[src/rtl/rs_syndrome_calc.sv]
`default_nettype none
// ============================================================================
//  Module      : rs_syndrome_calc
//  Description : Streaming syndrome calculator S1..S6 for RS(N,N-6) over
//                GF(256), using Horner evaluation at alpha^1..alpha^6.
//  Revision    : 1.0 - initial release
// ============================================================================
module rs_syndrome_calc #(
    parameter int         N         = 255,
    parameter logic [7:0] PRIM_POLY = 8'h1D
) (
    input  logic       clock,
    input  logic       reset_n,
    input  logic       in_valid,
    input  logic       in_sop,
    input  logic [7:0] data_in,
    output logic       syn_valid,
    output logic       err_flag,
    output logic [7:0] S1,
    output logic [7:0] S2,
    output logic [7:0] S3,
    output logic [7:0] S4,
    output logic [7:0] S5,
    output logic [7:0] S6,
    output logic       busy
);

    localparam int             NUM_SYN  = 6;
    localparam int             CNT_W    = (N > 1) ? $clog2(N) : 1;
    localparam logic [CNT_W-1:0] LAST_IDX = CNT_W'(N - 1);

    function automatic logic [7:0] xtime(input logic [7:0] x);
        return {x[6:0], 1'b0} ^ (x[7] ? PRIM_POLY : 8'h00);
    endfunction

    // Fixed-bound loop so each root unrolls to exactly pw chained xtime stages.
    function automatic logic [7:0] mul_alpha_pow(input logic [7:0] x, input int pw);
        logic [7:0] r;
        r = x;
        for (int k = 0; k < NUM_SYN; k++) begin
            if (k < pw) r = xtime(r);
        end
        return r;
    endfunction

    logic [CNT_W-1:0]         sym_cnt_q, sym_cnt_d;
    logic [NUM_SYN-1:0][7:0]  acc_q, acc_d;
    logic [NUM_SYN-1:0][7:0]  syn_q, syn_d;
    logic [NUM_SYN-1:0][7:0]  horner;
    logic                     syn_valid_q, syn_valid_d;
    logic                     err_flag_q, err_flag_d;
    logic                     first_sym;
    logic                     last_sym;

    generate
        for (genvar gi = 0; gi < NUM_SYN; gi++) begin : g_horner
            assign horner[gi] = mul_alpha_pow(acc_q[gi], gi + 1) ^ data_in;
        end
    endgenerate

    // in_sop always wins, even on what would otherwise be the last symbol.
    assign first_sym = in_sop || (sym_cnt_q == '0);
    assign last_sym  = !first_sym && (sym_cnt_q == LAST_IDX);

    always_comb begin
        sym_cnt_d   = sym_cnt_q;
        acc_d       = acc_q;
        syn_d       = syn_q;
        err_flag_d  = err_flag_q;
        syn_valid_d = 1'b0;
        if (in_valid) begin
            if (first_sym) begin
                acc_d     = {NUM_SYN{data_in}};
                sym_cnt_d = CNT_W'(1);
            end else if (last_sym) begin
                acc_d       = horner;
                syn_d       = horner;
                err_flag_d  = |horner;
                syn_valid_d = 1'b1;
                sym_cnt_d   = '0;
            end else begin
                acc_d     = horner;
                sym_cnt_d = sym_cnt_q + CNT_W'(1);
            end
        end
    end

    always_ff @(posedge clock or negedge reset_n) begin
        if (!reset_n) begin
            sym_cnt_q   <= '0;
            acc_q       <= '0;
            syn_q       <= '0;
            syn_valid_q <= 1'b0;
            err_flag_q  <= 1'b0;
        end else begin
            sym_cnt_q   <= sym_cnt_d;
            acc_q       <= acc_d;
            syn_q       <= syn_d;
            syn_valid_q <= syn_valid_d;
            err_flag_q  <= err_flag_d;
        end
    end

    assign syn_valid = syn_valid_q;
    assign err_flag  = err_flag_q;
    assign S1        = syn_q[0];
    assign S2        = syn_q[1];
    assign S3        = syn_q[2];
    assign S4        = syn_q[3];
    assign S5        = syn_q[4];
    assign S6        = syn_q[5];
    assign busy      = (sym_cnt_q != '0);

endmodule
`default_nettype wire

[config.mk]
export PLATFORM = ihp-sg13g2
export DESIGN_NAME = rs_syndrome_calc
export DESIGN_NICKNAME = d
export VERILOG_FILES = /design/src/rtl/rs_syndrome_calc.sv
export SDC_FILE = /design/constraint.sdc
export NUM_CORES = 1
export LEC_CHECK = 0
export BUFFER_PORTS_ARGS = -buffer_cell sg13g2_buf_1
export CAP_MARGIN = 20
export CORE_AREA = 30 30 210 213
export CTS_CLUSTER_SIZE = 7
export DETAILED_ROUTE_END_ITERATION = 8
export DIE_AREA = 0 0 240 243
export PLACE_DENSITY = 0.6
export SKIP_LAST_GASP = 1
export SLEW_MARGIN = 20
export SYNTH_ARGS = -nofsm -noshare
export SYNTH_HDL_FRONTEND = slang
export SYNTH_SLANG_ARGS = --single-unit
[constraint.sdc]
create_clock -name clock -period 3.4 [get_ports clock]
set_input_delay 0.34 -clock clock [delete_from_list [all_inputs] [get_ports clock]]
set_output_delay 0.34 -clock clock [all_outputs]
set_load 0.05 [all_outputs]
-- After elaboration in Yosys (flattened, before gate mapping)
Index checks and enable logic that the tools add are counted.
- flip-flop bits (word level): 106
- output and inout bits: 51
- logic and storage cells: 79
- $add $sub $neg: 1
- equal/unequal tests: 1
- mux-type cells: 27
- bitwise operators: 28
- reduce and logical (&&, ||, !) cells: 7
- operators with widths (cell ; number):
    $xor A8 B5 Y8 ; 21
    $mux W5 ; 21
    $mux W48 ; 1
    $reduce_or A48 Y1 ; 1
    $xor A8 B8 Y8 ; 6
    $mux W8 ; 2
    $add A8 B1 Y8 const B ; 1
    $eq A8 B8 Y1 const B ; 1
    $logic_not A8 Y1 ; 1
    $reduce_bool A8 Y1 ; 1
    $mux W1 ; 3
    $reduce_and A3 Y1 ; 1
    $logic_and A1 B1 Y1 ; 1
    $logic_not A1 Y1 ; 1
    $logic_or A1 B1 Y1 ; 1
    $not A1 Y1 ; 1

-- Depth between registers and ports, before layout
Gate-level depths: netlist of the first run.
- depth in word-level cells: 14
- mapped depth: 9
- mapped depth without buffers: 6

-- Least setup slack after synthesis of the first run
OpenSTA, ideal clock, no wires.
- path kind: input-to-reg
- start point: input port data_in[2]
- end point: register err_flag_q, in the netlist err_flag
- library setup time: 129 ps
- arrival time: 1168 ps
- setup slack: 2103 ps
- stages on the path: 7
- buffers on the path: 2
- cells stage by stage: buf_2 > buf_4 > xor2_1 > xnor2_1 > nand4_1 > nor4_2 > a22oi_1
- longest elaborated chain between the ends: 2
- elaborated cells on any way between the ends: 7
- classes of those cells: bitwise (6); reduce/logical (1)
- ends and longest elaborated chain (what ; line ; source):
    start, declared ; 16 ; input logic [7:0] data_in,
    $xor A8 B8 Y8 ; 57 ; assign horner[gi] = mul_alpha_pow(acc_q[gi], gi + 1) ^ data_in;
    $reduce_or A48 Y1 * ; 78 ; err_flag_d = |horner;
    end signal, assigned ; 100 ; err_flag_q <= err_flag_d;
    end, declared ; 51 ; logic err_flag_q, err_flag_d;
Mark *: on every way between the ends. The rest lies on a longest branch, timed or not.
A chain may end at the register's enable or synchronous reset.

-- Final worst setup path of the first run
- start point: register sym_cnt_q[5]
- end point: register syn_q (netlist bit S2[2])
- longest elaborated chain between the ends: 5
- elaborated cells on any way between the ends: 7
- classes of those cells: eq/ne (1); bitwise (1); reduce/logical (5)
- ends and longest elaborated chain (what ; line ; source):
    start, declared ; 46 ; logic [CNT_W-1:0] sym_cnt_q, sym_cnt_d;
    start signal, assigned ; 96 ; sym_cnt_q <= sym_cnt_d;
    $logic_not A8 Y1 ; 62 ; assign first_sym = in_sop || (sym_cnt_q == '0);
    $logic_or A1 B1 Y1 ; 62 ;
    $logic_not A1 Y1 ; 63 ; assign last_sym = !first_sym && (sym_cnt_q == LAST_IDX);
    $logic_and A1 B1 Y1 ; 63 ;
    $reduce_and A3 Y1 (no line) * ; - ;
    end signal, assigned ; 98 ; syn_q <= syn_d;
    end, declared ; 48 ; logic [NUM_SYN-1:0][7:0] syn_q, syn_d;
Marked as above.

==> results of run 1 <==
## per-layer routing
layer / vias up / part of all wire (%) / track usage [%]
Metal3: 34 / 47 / 8.38
Metal5: - / 0 / 0
Metal4: 0 / 0.81 / 0
Metal2: 2034 / 52 / 12.0
Metal1: 2406 / - / -
## layout make-up
class	count	share of cell area, %
clock buffers	17	6.14
flip-flops and latches	106	42.5
clock inverters	6	0.268
repair buffers	130	7.73
inverters	6	0.282
multi-input cells	481	43.0
## stage by stage
stage | utilization [%] | cell area (sq um)
3_3_place_gp | 35.1 | 11400
6_report | 37.5 | 12200
3_5_place_dp | 35.1 | 11400
2_1_floorplan | - | 11200
4_1_cts | 37.5 | 12200
5_1_grt | 37.5 | 12200
## flip-flops by register name (all words and copies together) (netlist names)
register   cells
S4             8
S2             8
err_flag       1
S1             8
acc_q         48
sym_cnt_q      8
S5             8
S3             8
S6             8
syn_valid      1
## layout by cell type, fill, tap and decap left out, types with 2 or more instances in the layout
cell type  count
nor4_1         2
nand3b_1       3
nand3_1       11
nor2_1        48
a21oi_1       38
buf_1        130
mux2_1        22
nand4_1        9
xnor2_1       86
inv_1         11
xor2_1        60
or2_1          5
a22oi_1        4
nor4_2         4
and3_1         3
a21o_1         2
dfrbpq_1     106
nand2b_1       4
or4_1          2
o21ai_1       70
nor2b_1        3
buf_16        16
and2_1         6
nand2_1       88
nor3_1         7
## kinds of logic (layout without fill, tap and decap cells)
| kind of cell | Yosys count | count (layout) | share of synthesized area, % |
|---|---|---|---|
| multiplexers | 23 | 23 | 3.75 |
| AO/OA/AOI/OAI | 115 | 115 | 9.51 |
| AND/OR/NAND/NOR | 197 | 197 | 14.8 |
| XOR/XNOR | 146 | 146 | 18.9 |
| flip-flops | 106 | 106 | 46.4 |
| buffers and inverters | 65 | 159 | 6.60 |
## final timing paths
path | from | to | depth (start not counted)
min in group asynchronous | reset_n | S3[0]$_DFFE_PN0P_ | 1
max in group asynchronous | reset_n | acc_q[1]$_DFFE_PN0P_ | 5
min | S3[1]$_DFFE_PN0P_ | S3[1]$_DFFE_PN0P_ | 2
min reg2reg | S3[1]$_DFFE_PN0P_ | S3[1]$_DFFE_PN0P_ | 2
max reg2reg | sym_cnt_q[5]$_DFFE_PN0P_ | S2[2]$_DFFE_PN0P_ | 9
max | sym_cnt_q[5]$_DFFE_PN0P_ | S2[2]$_DFFE_PN0P_ | 9
## tightest hold or removal path: stages (launching register included)
cell and delay [ns]:
dfrbpq_1 0.17, nand2_1 0.03, o21ai_1 0.04
## synth_stat cells
library cell | count | area (sq um)
and2_1 | 6 | 54.4
inv_2 | 1 | 7.26
nor4_1 | 2 | 21.8
xor2_1 | 60 | 871
a22oi_1 | 4 | 43.4
nand2_1 | 88 | 639
a221oi_1 | 1 | 14.5
buf_2 | 18 | 163
dfrbpq_1 | 106 | 5190
nand3_1 | 11 | 99.8
nor2b_1 | 3 | 27.2
a21o_1 | 2 | 25.4
buf_4 | 11 | 160
buf_1 | 20 | 145
nor3_1 | 7 | 63.5
o21ai_1 | 70 | 635
a21oi_1 | 38 | 345
or4_1 | 2 | 29.0
mux2_1 | 22 | 399
buf_8 | 10 | 236
and3_1 | 3 | 38.1
nand4_1 | 9 | 98.0
nand3b_1 | 3 | 38.1
xnor2_1 | 86 | 1250
nor2_2 | 1 | 10.9
and4_1 | 1 | 14.5
nand2b_1 | 4 | 36.3
nor2_1 | 48 | 348
nor4_2 | 4 | 87.1
mux2_2 | 1 | 20.0
or2_1 | 5 | 45.4
inv_1 | 5 | 27.2
## power by group through the flow
stage          Sequential [mW]  Clock, mW  Combinational, mW
6_report                  2.20       1.08               1.64
5_1_grt                   2.23       1.14               1.82
3_5_place_dp              2.22          0               1.64
2_1_floorplan             2.10          0               1.40
4_1_cts                   2.20       1.10               1.65
3_3_place_gp              2.22          0               1.63
==> impl_metrics.env, run 1 <==
export IMPL_grt_pass1_vias=4723
export IMPL_clk_latency_ns=0.30
export IMPL_cts_buffer_depth=2
export IMPL_multi_input_area_sq_um=5250
export IMPL_run_status="complete, but fails checks"
export IMPL_ir_drop_v=0.00501
export IMPL_pwr_share_clk_pct=22.0
export IMPL_nWellTaps=0
export IMPL_fin_nets=754
export IMPL_routedWlPerCell_microns=29.2
export IMPL_port_buffers=62
export IMPL_antenna_found_initial=0
export IMPL_grt_remaining_overflow=0
export IMPL_critPathLaunchType="flop"
export IMPL_wl_metal2_mm=11.4
export IMPL_clk_pin_slew_ns=0.03
export IMPL_synth_fp_nets=664
export IMPL_grt_setup_unrepaired="false"
export IMPL_route_metal4_wl_microns=176
export IMPL_slew_viol_final=0
export IMPL_ff2ff_setup_slack_ns=1.52
export IMPL_wl_metal3_mm=10.3
export IMPL_critPathBufInv=4
export IMPL_ctsHtreeMaxLevel=4
export IMPL_hpwlAfterDp_mm=17.2
export IMPL_post_cts_repair_setup_buffers=0
export IMPL_period_share_pct=55.4
export IMPL_slowest_delay_ns=0.24
export IMPL_drt_initial_drc_count=179
export IMPL_tritoncts="done"
export IMPL_slew_limit_headroom_pct=87.8
export IMPL_place_ws_ns=1.49
export IMPL_crit_arrival_ns=2.05
export IMPL_ys_ff_latch=106
export IMPL_final_hold_violation_count=0
export IMPL_std_cell_rows=48
export IMPL_required_ns=3.57
export IMPL_cts_repair_resized=0
export IMPL_hold_class="reg2reg"
export IMPL_die_h_microns=243
export IMPL_dp_cells=723
export IMPL_drive_gt1_share_pct=3.22
export IMPL_fillers=2055
export IMPL_fin_tns_setup_ns=0
export IMPL_routed_wl_mm=21.8
export IMPL_ys_warn_count=1
export IMPL_violations="fanout limit"
export IMPL_netlist_area_sq_um=11200
export IMPL_crit_fanout=8
export IMPL_finalClockSkew_ns=0.00918
export IMPL_ys_seq_area_share_pct=46.4
export IMPL_power_per_cell_area_nw_per_um2=403
export IMPL_p_leak_nw=1330
export IMPL_first_pass_iters=4
export IMPL_total_power_mw=4.92
export IMPL_grt_total_usage_pct=5.00
export IMPL_switching_share_pct=30.5
export IMPL_core_area_sq_um=32600
export IMPL_syn_area_per_cell_sq_um=17.2
export IMPL_cpLargestDelayFamily="buffers and inverters"
export IMPL_start_util_pct=34.3
export IMPL_syn_inst=652
export IMPL_grt_max_degree=17
export IMPL_ios=63
export IMPL_vias_per_cell=6.00
export IMPL_internal_power_mw=3.42
export IMPL_path_cells="nor4_1 -> a21oi_1 -> nand3_1 -> buf_1 -> buf_1 -> buf_1 -> buf_1 -> nand2_1 -> o21ai_1"
export IMPL_ant_nets=0
export IMPL_drc_errors=0
export IMPL_crit_path_frequent_cell="buf_1"
export IMPL_max_cap_violations=0
export IMPL_setup_viol=0
export IMPL_antenna_cells=0
export IMPL_p_sw_mw=1.50
export IMPL_worst_path_max_delay_cell="nor4_1"
export IMPL_ys_types=32
export IMPL_die_area_sq_um=58300
export IMPL_area_growth_pct=9.13
export IMPL_dr_total_vias=4474
export IMPL_worstSetupEndpointType="flop"
export IMPL_fin_crit_ns=1.88
export IMPL_combPwrFrac_pct=33.3
export IMPL_pwr_share_seq_pct=44.7
export IMPL_finalNonFillerCells=746
export IMPL_die_width_microns=240
export IMPL_grt_pass1_wl_mm=33.3
export IMPL_cts_root_buf="buf_8"
export IMPL_holdWs_ns=0.279
export IMPL_drv_fanout=1
export IMPL_fmax_mhz=531
export IMPL_cts_buffers=17
export IMPL_seq_area_sq_um=5190
export IMPL_critPathKind="reg2reg"
export IMPL_gp_congestion=0.507
export IMPL_postCtsHoldBufs=0
export IMPL_worst_pin_slew_ns=0.306
export IMPL_setup_slack_ns=1.52
export IMPL_cts_sinks=106
Power figures use the tool's default switching activity.
==> run 2: changes to the inputs <==
==> constraint.sdc (replaced) <==
create_clock -name clock -period 1.85 [get_ports clock]
set_input_delay 0.185 -clock clock [delete_from_list [all_inputs] [get_ports clock]]
set_output_delay 0.185 -clock clock [all_outputs]
set_load 0.05 [all_outputs]
==> impl_metrics.env, run 2 (synthesis gave the netlist of run 1 again) <==
export IMPL_violations="fanout limit"
export IMPL_worst_path_max_delay_cell="nand3_1"
export IMPL_critPathBufInv=2
export IMPL_grt_pass1_vias=4837
export IMPL_pwr_share_seq_pct=44.2
export IMPL_cts_buffer_depth=2
export IMPL_grt_remaining_overflow=0
export IMPL_hpwlAfterDp_mm=17.9
export IMPL_clk_latency_ns=0.31
export IMPL_setup_viol=0
export IMPL_min_delay_start="in_sop"
export IMPL_cts_repair_resized=0
export IMPL_dr_total_vias=4681
export IMPL_grt_total_usage_pct=5.21
export IMPL_ff2ff_setup_slack_ns=0.26
export IMPL_grt_pass1_wl_mm=34.4
export IMPL_largest_register="acc_q"
export IMPL_fin_nets=775
export IMPL_cts_buffers=17
export IMPL_routed_wl_mm=22.4
export IMPL_combPwrFrac_pct=34.1
export IMPL_holdWs_ns=0.133
export IMPL_r2r_end="S1[1]$_DFFE_PN0P_"
export IMPL_die_width_microns=240
export IMPL_crit_arrival_ns=1.76
export IMPL_cts_sinks=106
export IMPL_drv_fanout=1
export IMPL_antenna_found_initial=0
export IMPL_slew_viol_final=0
export IMPL_critPathLaunchType="flop"
export IMPL_total_power_mw=9.14
export IMPL_die_area_sq_um=58300
export IMPL_slowest_delay_ns=0.45
export IMPL_required_ns=2.02
export IMPL_worstHoldPathCells=3
export IMPL_fin_crit_ns=1.59
export IMPL_nWellTaps=0
export IMPL_clk_pin_slew_ns=0.03
export IMPL_grt_setup_unrepaired="false"
export IMPL_p_sw_mw=2.79
export IMPL_critPathKind="reg2reg"
export IMPL_postCtsHoldBufs=0
export IMPL_finalClockSkew_ns=0.0130
export IMPL_area_growth_pct=10.9
export IMPL_std_cell_rows=48
export IMPL_worst_pin_slew_ns=0.477
export IMPL_ctsHtreeMaxLevel=4
export IMPL_ios=63
export IMPL_period_share_pct=85.8
export IMPL_fin_tns_setup_ns=0
export IMPL_wl_metal3_mm=10.3
export IMPL_hold_path_end="sym_cnt_q[7]$_DFFE_PN0P_"
export IMPL_pwr_share_clk_pct=21.7
export IMPL_fmax_mhz=630
export IMPL_max_cap_violations=0
export IMPL_r2r_start="sym_cnt_q[5]$_DFFE_PN0P_"
export IMPL_start_util_pct=34.3
export IMPL_core_area_sq_um=32600
export IMPL_cts_root_buf="buf_8"
export IMPL_wl_metal2_mm=11.6
export IMPL_port_buffers=62
export IMPL_final_core_util_pct=38.1
export IMPL_ant_nets=0
export IMPL_largest_register_ff_count=48
export IMPL_cpLargestDelayFamily="simple AND/OR/NAND/NOR gates"
export IMPL_die_h_microns=243
export IMPL_run_status="complete, but fails checks"
export IMPL_grt_max_degree=17
export IMPL_internal_power_mw=6.35
export IMPL_vias_per_cell=6.10
export IMPL_antenna_cells=0
export IMPL_drt_initial_drc_count=262
export IMPL_tritoncts="done"
export IMPL_drc_errors=0
export IMPL_post_cts_repair_setup_buffers=0
export IMPL_route_metal4_wl_microns=447
export IMPL_crit_fanout=6
export IMPL_hold_class="in2reg"
export IMPL_power_per_cell_area_nw_per_um2=737
export IMPL_layout_common_cells="buf_1, dfrbpq_1, nand2_1"
export IMPL_place_ws_ns=0.250
export IMPL_gp_congestion=0.512
export IMPL_routedWlPerCell_microns=29.2
export IMPL_final_hold_violation_count=0
export IMPL_worst_r2r_cell_count=6
export IMPL_slew_limit_headroom_pct=81.0
export IMPL_setup_slack_ns=0.262
export IMPL_fillers=2058
export IMPL_final_common_cell="buf_1"
export IMPL_path_cells="nand4_1 -> nor4_2 -> nand3_1 -> buf_2 -> buf_1 -> o21ai_1"
export IMPL_ir_drop_v=0.0129
export IMPL_switching_share_pct=30.5
export IMPL_worstSetupEndpointType="flop"
export IMPL_crit_cells=6
export IMPL_p_leak_nw=1320
export IMPL_first_pass_iters=4
export IMPL_drive_gt1_share_pct=5.08
-- run 2: cell types whose count changed in the layout (fill, tap and decap cells not counted) --
| cell | before | now |
|---|---|---|
| buf_2 | 0 | 11 |
| buf_1 | 130 | 136 |
| buf_4 | 0 | 4 |
-- run 2: final cells by class --
type	count	area, sq um	share of cell area, %
clock buffer	17	749	6.04
clock inverter	6	32.7	0.263
inverter	6	34.5	0.278
multi-input combinational	481	5250	42.3
sequential	106	5190	41.9
timing repair buffer	151	1140	9.23
-- run 2: metrics by stage --
step           instance area, sq um  instances
6_report                      12400        767
5_1_grt                       12400        767
3_3_place_gp                  11600        744
2_1_floorplan                 11200        652
4_1_cts                       12400        767
3_5_place_dp                  11600        744
-- run 2: layer usage --
metal   global-route usage [%]  share of wire, %  vias to the layer above
Metal2                    12.9                52                     2158
Metal5                       0             0.067                        -
Metal4                  0.0677               2.0                        2
Metal3                    8.41                46                       64
Metal1                       -                 -                     2457
-- run 2: worst min-delay path: stages --
cell and delay [ns]:
buf_1 0.08, or2_1 0.08, o21ai_1 0.05
-- run 2: how the worst max path moves through the flow --
stage                           end                      from
3_3_place_gp      S5[4]$_DFFE_PN0P_  sym_cnt_q[5]$_DFFE_PN0P_
6_report          S1[1]$_DFFE_PN0P_  sym_cnt_q[5]$_DFFE_PN0P_
2_1_floorplan  err_flag$_DFFE_PN0P_     acc_q[39]$_DFFE_PN0P_
3_5_place_dp      S1[1]$_DFFE_PN0P_  sym_cnt_q[6]$_DFFE_PN0P_
5_1_grt           S5[4]$_DFFE_PN0P_  sym_cnt_q[6]$_DFFE_PN0P_
4_1_cts           S1[1]$_DFFE_PN0P_  sym_cnt_q[6]$_DFFE_PN0P_
-- run 2: power groups by stage --
stage | combinational, mW | sequential [mW] | clock (mW)
3_5_place_dp | 3.11 | 4.07 | 0
2_1_floorplan | 2.57 | 3.86 | 0
3_3_place_gp | 3.11 | 4.07 | 0
4_1_cts | 3.13 | 4.04 | 2.02
5_1_grt | 3.46 | 4.09 | 2.10
6_report | 3.12 | 4.04 | 1.99
==> run 3: changes to the inputs <==
--- a/config.mk
+++ b/config.mk
@@ -5,13 +5,13 @@
 export SDC_FILE = /design/constraint.sdc
 export NUM_CORES = 1
 export LEC_CHECK = 0
-export BUFFER_PORTS_ARGS = -buffer_cell sg13g2_buf_1
 export CAP_MARGIN = 20
 export CORE_AREA = 30 30 210 213
 export CTS_CLUSTER_SIZE = 7
 export DETAILED_ROUTE_END_ITERATION = 8
 export DIE_AREA = 0 0 240 243
-export PLACE_DENSITY = 0.6
+export DONT_BUFFER_PORTS = 1
+export PLACE_DENSITY = 0.58
 export SKIP_LAST_GASP = 1
 export SLEW_MARGIN = 20
 export SYNTH_ARGS = -nofsm -noshare
==> impl_metrics.env, run 3 (synthesis gave the netlist of run 1 again) <==
export IMPL_antenna_found_initial=0
export IMPL_routedWlPerCell_microns=32.4
export IMPL_post_cts_repair_setup_buffers=0
export IMPL_final_common_cell="dfrbpq_1"
export IMPL_cts_buffers=17
export IMPL_cts_sinks=106
export IMPL_min_delay_start="in_valid"
export IMPL_die_area_sq_um=58300
export IMPL_final_hold_violation_count=10
export IMPL_crit_arrival_ns=1.78
export IMPL_fmax_mhz=619
export IMPL_largest_register="acc_q"
export IMPL_finalNonFillerCells=655
export IMPL_ant_nets=0
export IMPL_grt_pass1_vias=4446
export IMPL_worstSetupEndpoint="acc_q[1]$_DFFE_PN0P_"
export IMPL_antenna_cells=0
export IMPL_hold_class="in2reg"
export IMPL_core_area_sq_um=32600
export IMPL_clk_pin_slew_ns=0.03
export IMPL_port_buffers=0
export IMPL_std_cell_rows=48
export IMPL_critPathLaunchType="flop"
export IMPL_worstSetupEndpointType="flop"
export IMPL_grt_pass1_wl_mm=32.5
export IMPL_ff2ff_setup_slack_ns=0.23
export IMPL_power_per_cell_area_nw_per_um2=776
export IMPL_r2r_end="acc_q[1]$_DFFE_PN0P_"
export IMPL_crit_start="sym_cnt_q[5]$_DFFE_PN0P_"
export IMPL_area_growth_pct=3.49
export IMPL_grt_remaining_overflow=0
export IMPL_first_pass_iters=4
export IMPL_routed_wl_mm=21.2
export IMPL_fin_nets=663
export IMPL_hpwlAfterDp_mm=15.5
export IMPL_violations="hold timing, fanout limit"
export IMPL_period_share_pct=87.3
export IMPL_crit_fanout=8
export IMPL_start_util_pct=34.3
export IMPL_layout_common_cells="dfrbpq_1, nand2_1, xnor2_1"
export IMPL_die_width_microns=240
export IMPL_worst_pin_slew_ns=0.299
export IMPL_r2r_start="sym_cnt_q[5]$_DFFE_PN0P_"
export IMPL_drive_gt1_share_pct=4.12
export IMPL_fin_tns_setup_ns=0
export IMPL_critPathKind="reg2reg"
export IMPL_postCtsHoldBufs=0
export IMPL_largest_register_ff_count=48
export IMPL_holdWs_ns=-0.0249
export IMPL_slew_viol_final=0
export IMPL_p_leak_nw=1380
export IMPL_setup_viol=0
export IMPL_max_cap_violations=0
export IMPL_clk_latency_ns=0.31
export IMPL_cts_root_buf="buf_8"
export IMPL_nWellTaps=0
export IMPL_run_status="complete, but fails checks"
export IMPL_grt_total_usage_pct=4.84
export IMPL_finalClockSkew_ns=0.0205
export IMPL_die_h_microns=243
export IMPL_grt_max_degree=107
export IMPL_cts_buffer_depth=2
export IMPL_gp_congestion=0.505
export IMPL_tritoncts="done"
export IMPL_ios=63
export IMPL_final_core_util_pct=35.5
export IMPL_grt_setup_unrepaired="false"
export IMPL_vias_per_cell=6.64
export IMPL_dp_cells=630
export IMPL_required_ns=2.02
export IMPL_dr_total_vias=4352
export IMPL_worst_r2r_cell_count=9
export IMPL_fin_crit_ns=1.62
export IMPL_drc_errors=0
export IMPL_slew_limit_headroom_pct=88.1
export IMPL_ctsHtreeMaxLevel=4
export IMPL_drt_initial_drc_count=191
export IMPL_drv_fanout=1
export IMPL_cts_repair_resized=0
export IMPL_ir_drop_v=0.00793
[run 3: cell types whose count changed in the layout (fill, tap and decap cells not counted), sizes merged]
cell / delta
dlygate4sd3: +2
buf: -114
[run 3: where the power goes]
| group | total (mW) | switching [mW] | internal (mW) |
|---|---|---|---|
| Clock | 1.98 | 0.675 | 1.31 |
| Sequential | 4.04 | 0.371 | 3.67 |
| Combinational | 2.96 | 1.63 | 1.33 |
[run 3: layout make-up]
type	instances	area, sq um
fill	2049	21000
clock inverter	6	32.7
sequential	106	5190
multi-input combinational	481	5250
timing repair buffer	39	312
inverter	6	34.5
clock buffer	17	749
[run 3: per-layer routing]
layer   up-vias  wire length (microns)  global-route usage, %
Metal5        -                     24                      0
Metal4        4                    545                      0
Metal3       78                   9800                   7.90
Metal2     2043                  10900                   11.9
Metal1     2227                      -                      -
[run 3: metrics by stage]
step           hold slack [ns]  setup WS (ns)  instance area, sq um  total power, mW
3_3_place_gp             0.300          0.313                 10800             6.96
5_1_grt                0.00534        0.00518                 11600             9.47
2_1_floorplan            0.282          0.672                 11200             6.44
3_5_place_dp             0.303          0.269                 10800             7.03
6_report               -0.0249          0.234                 11600             8.98
4_1_cts                 0.0226          0.251                 11500             9.02
[run 3: worst min path at each step]
stage | endpoint | depth (start not counted)
2_1_floorplan | S1[0]$_DFFE_PN0P_ | 0
3_3_place_gp | acc_q[26]$_DFFE_PN0P_ | 2
3_5_place_dp | acc_q[32]$_DFFE_PN0P_ | 2
4_1_cts | acc_q[31]$_DFFE_PN0P_ | 2
5_1_grt | acc_q[41]$_DFFE_PN0P_ | 1
6_report | acc_q[40]$_DFFE_PN0P_ | 1
[run 3: critical path, cell delays in order (launching register included)]
cell,delay [ns]
dfrbpq_1,0.21
nor4_1,0.25
a21oi_1,0.15
buf_1,0.14
buf_1,0.16
buf_1,0.17
buf_1,0.14
nand2_1,0.06
xor2_1,0.11
a21oi_1,0.08
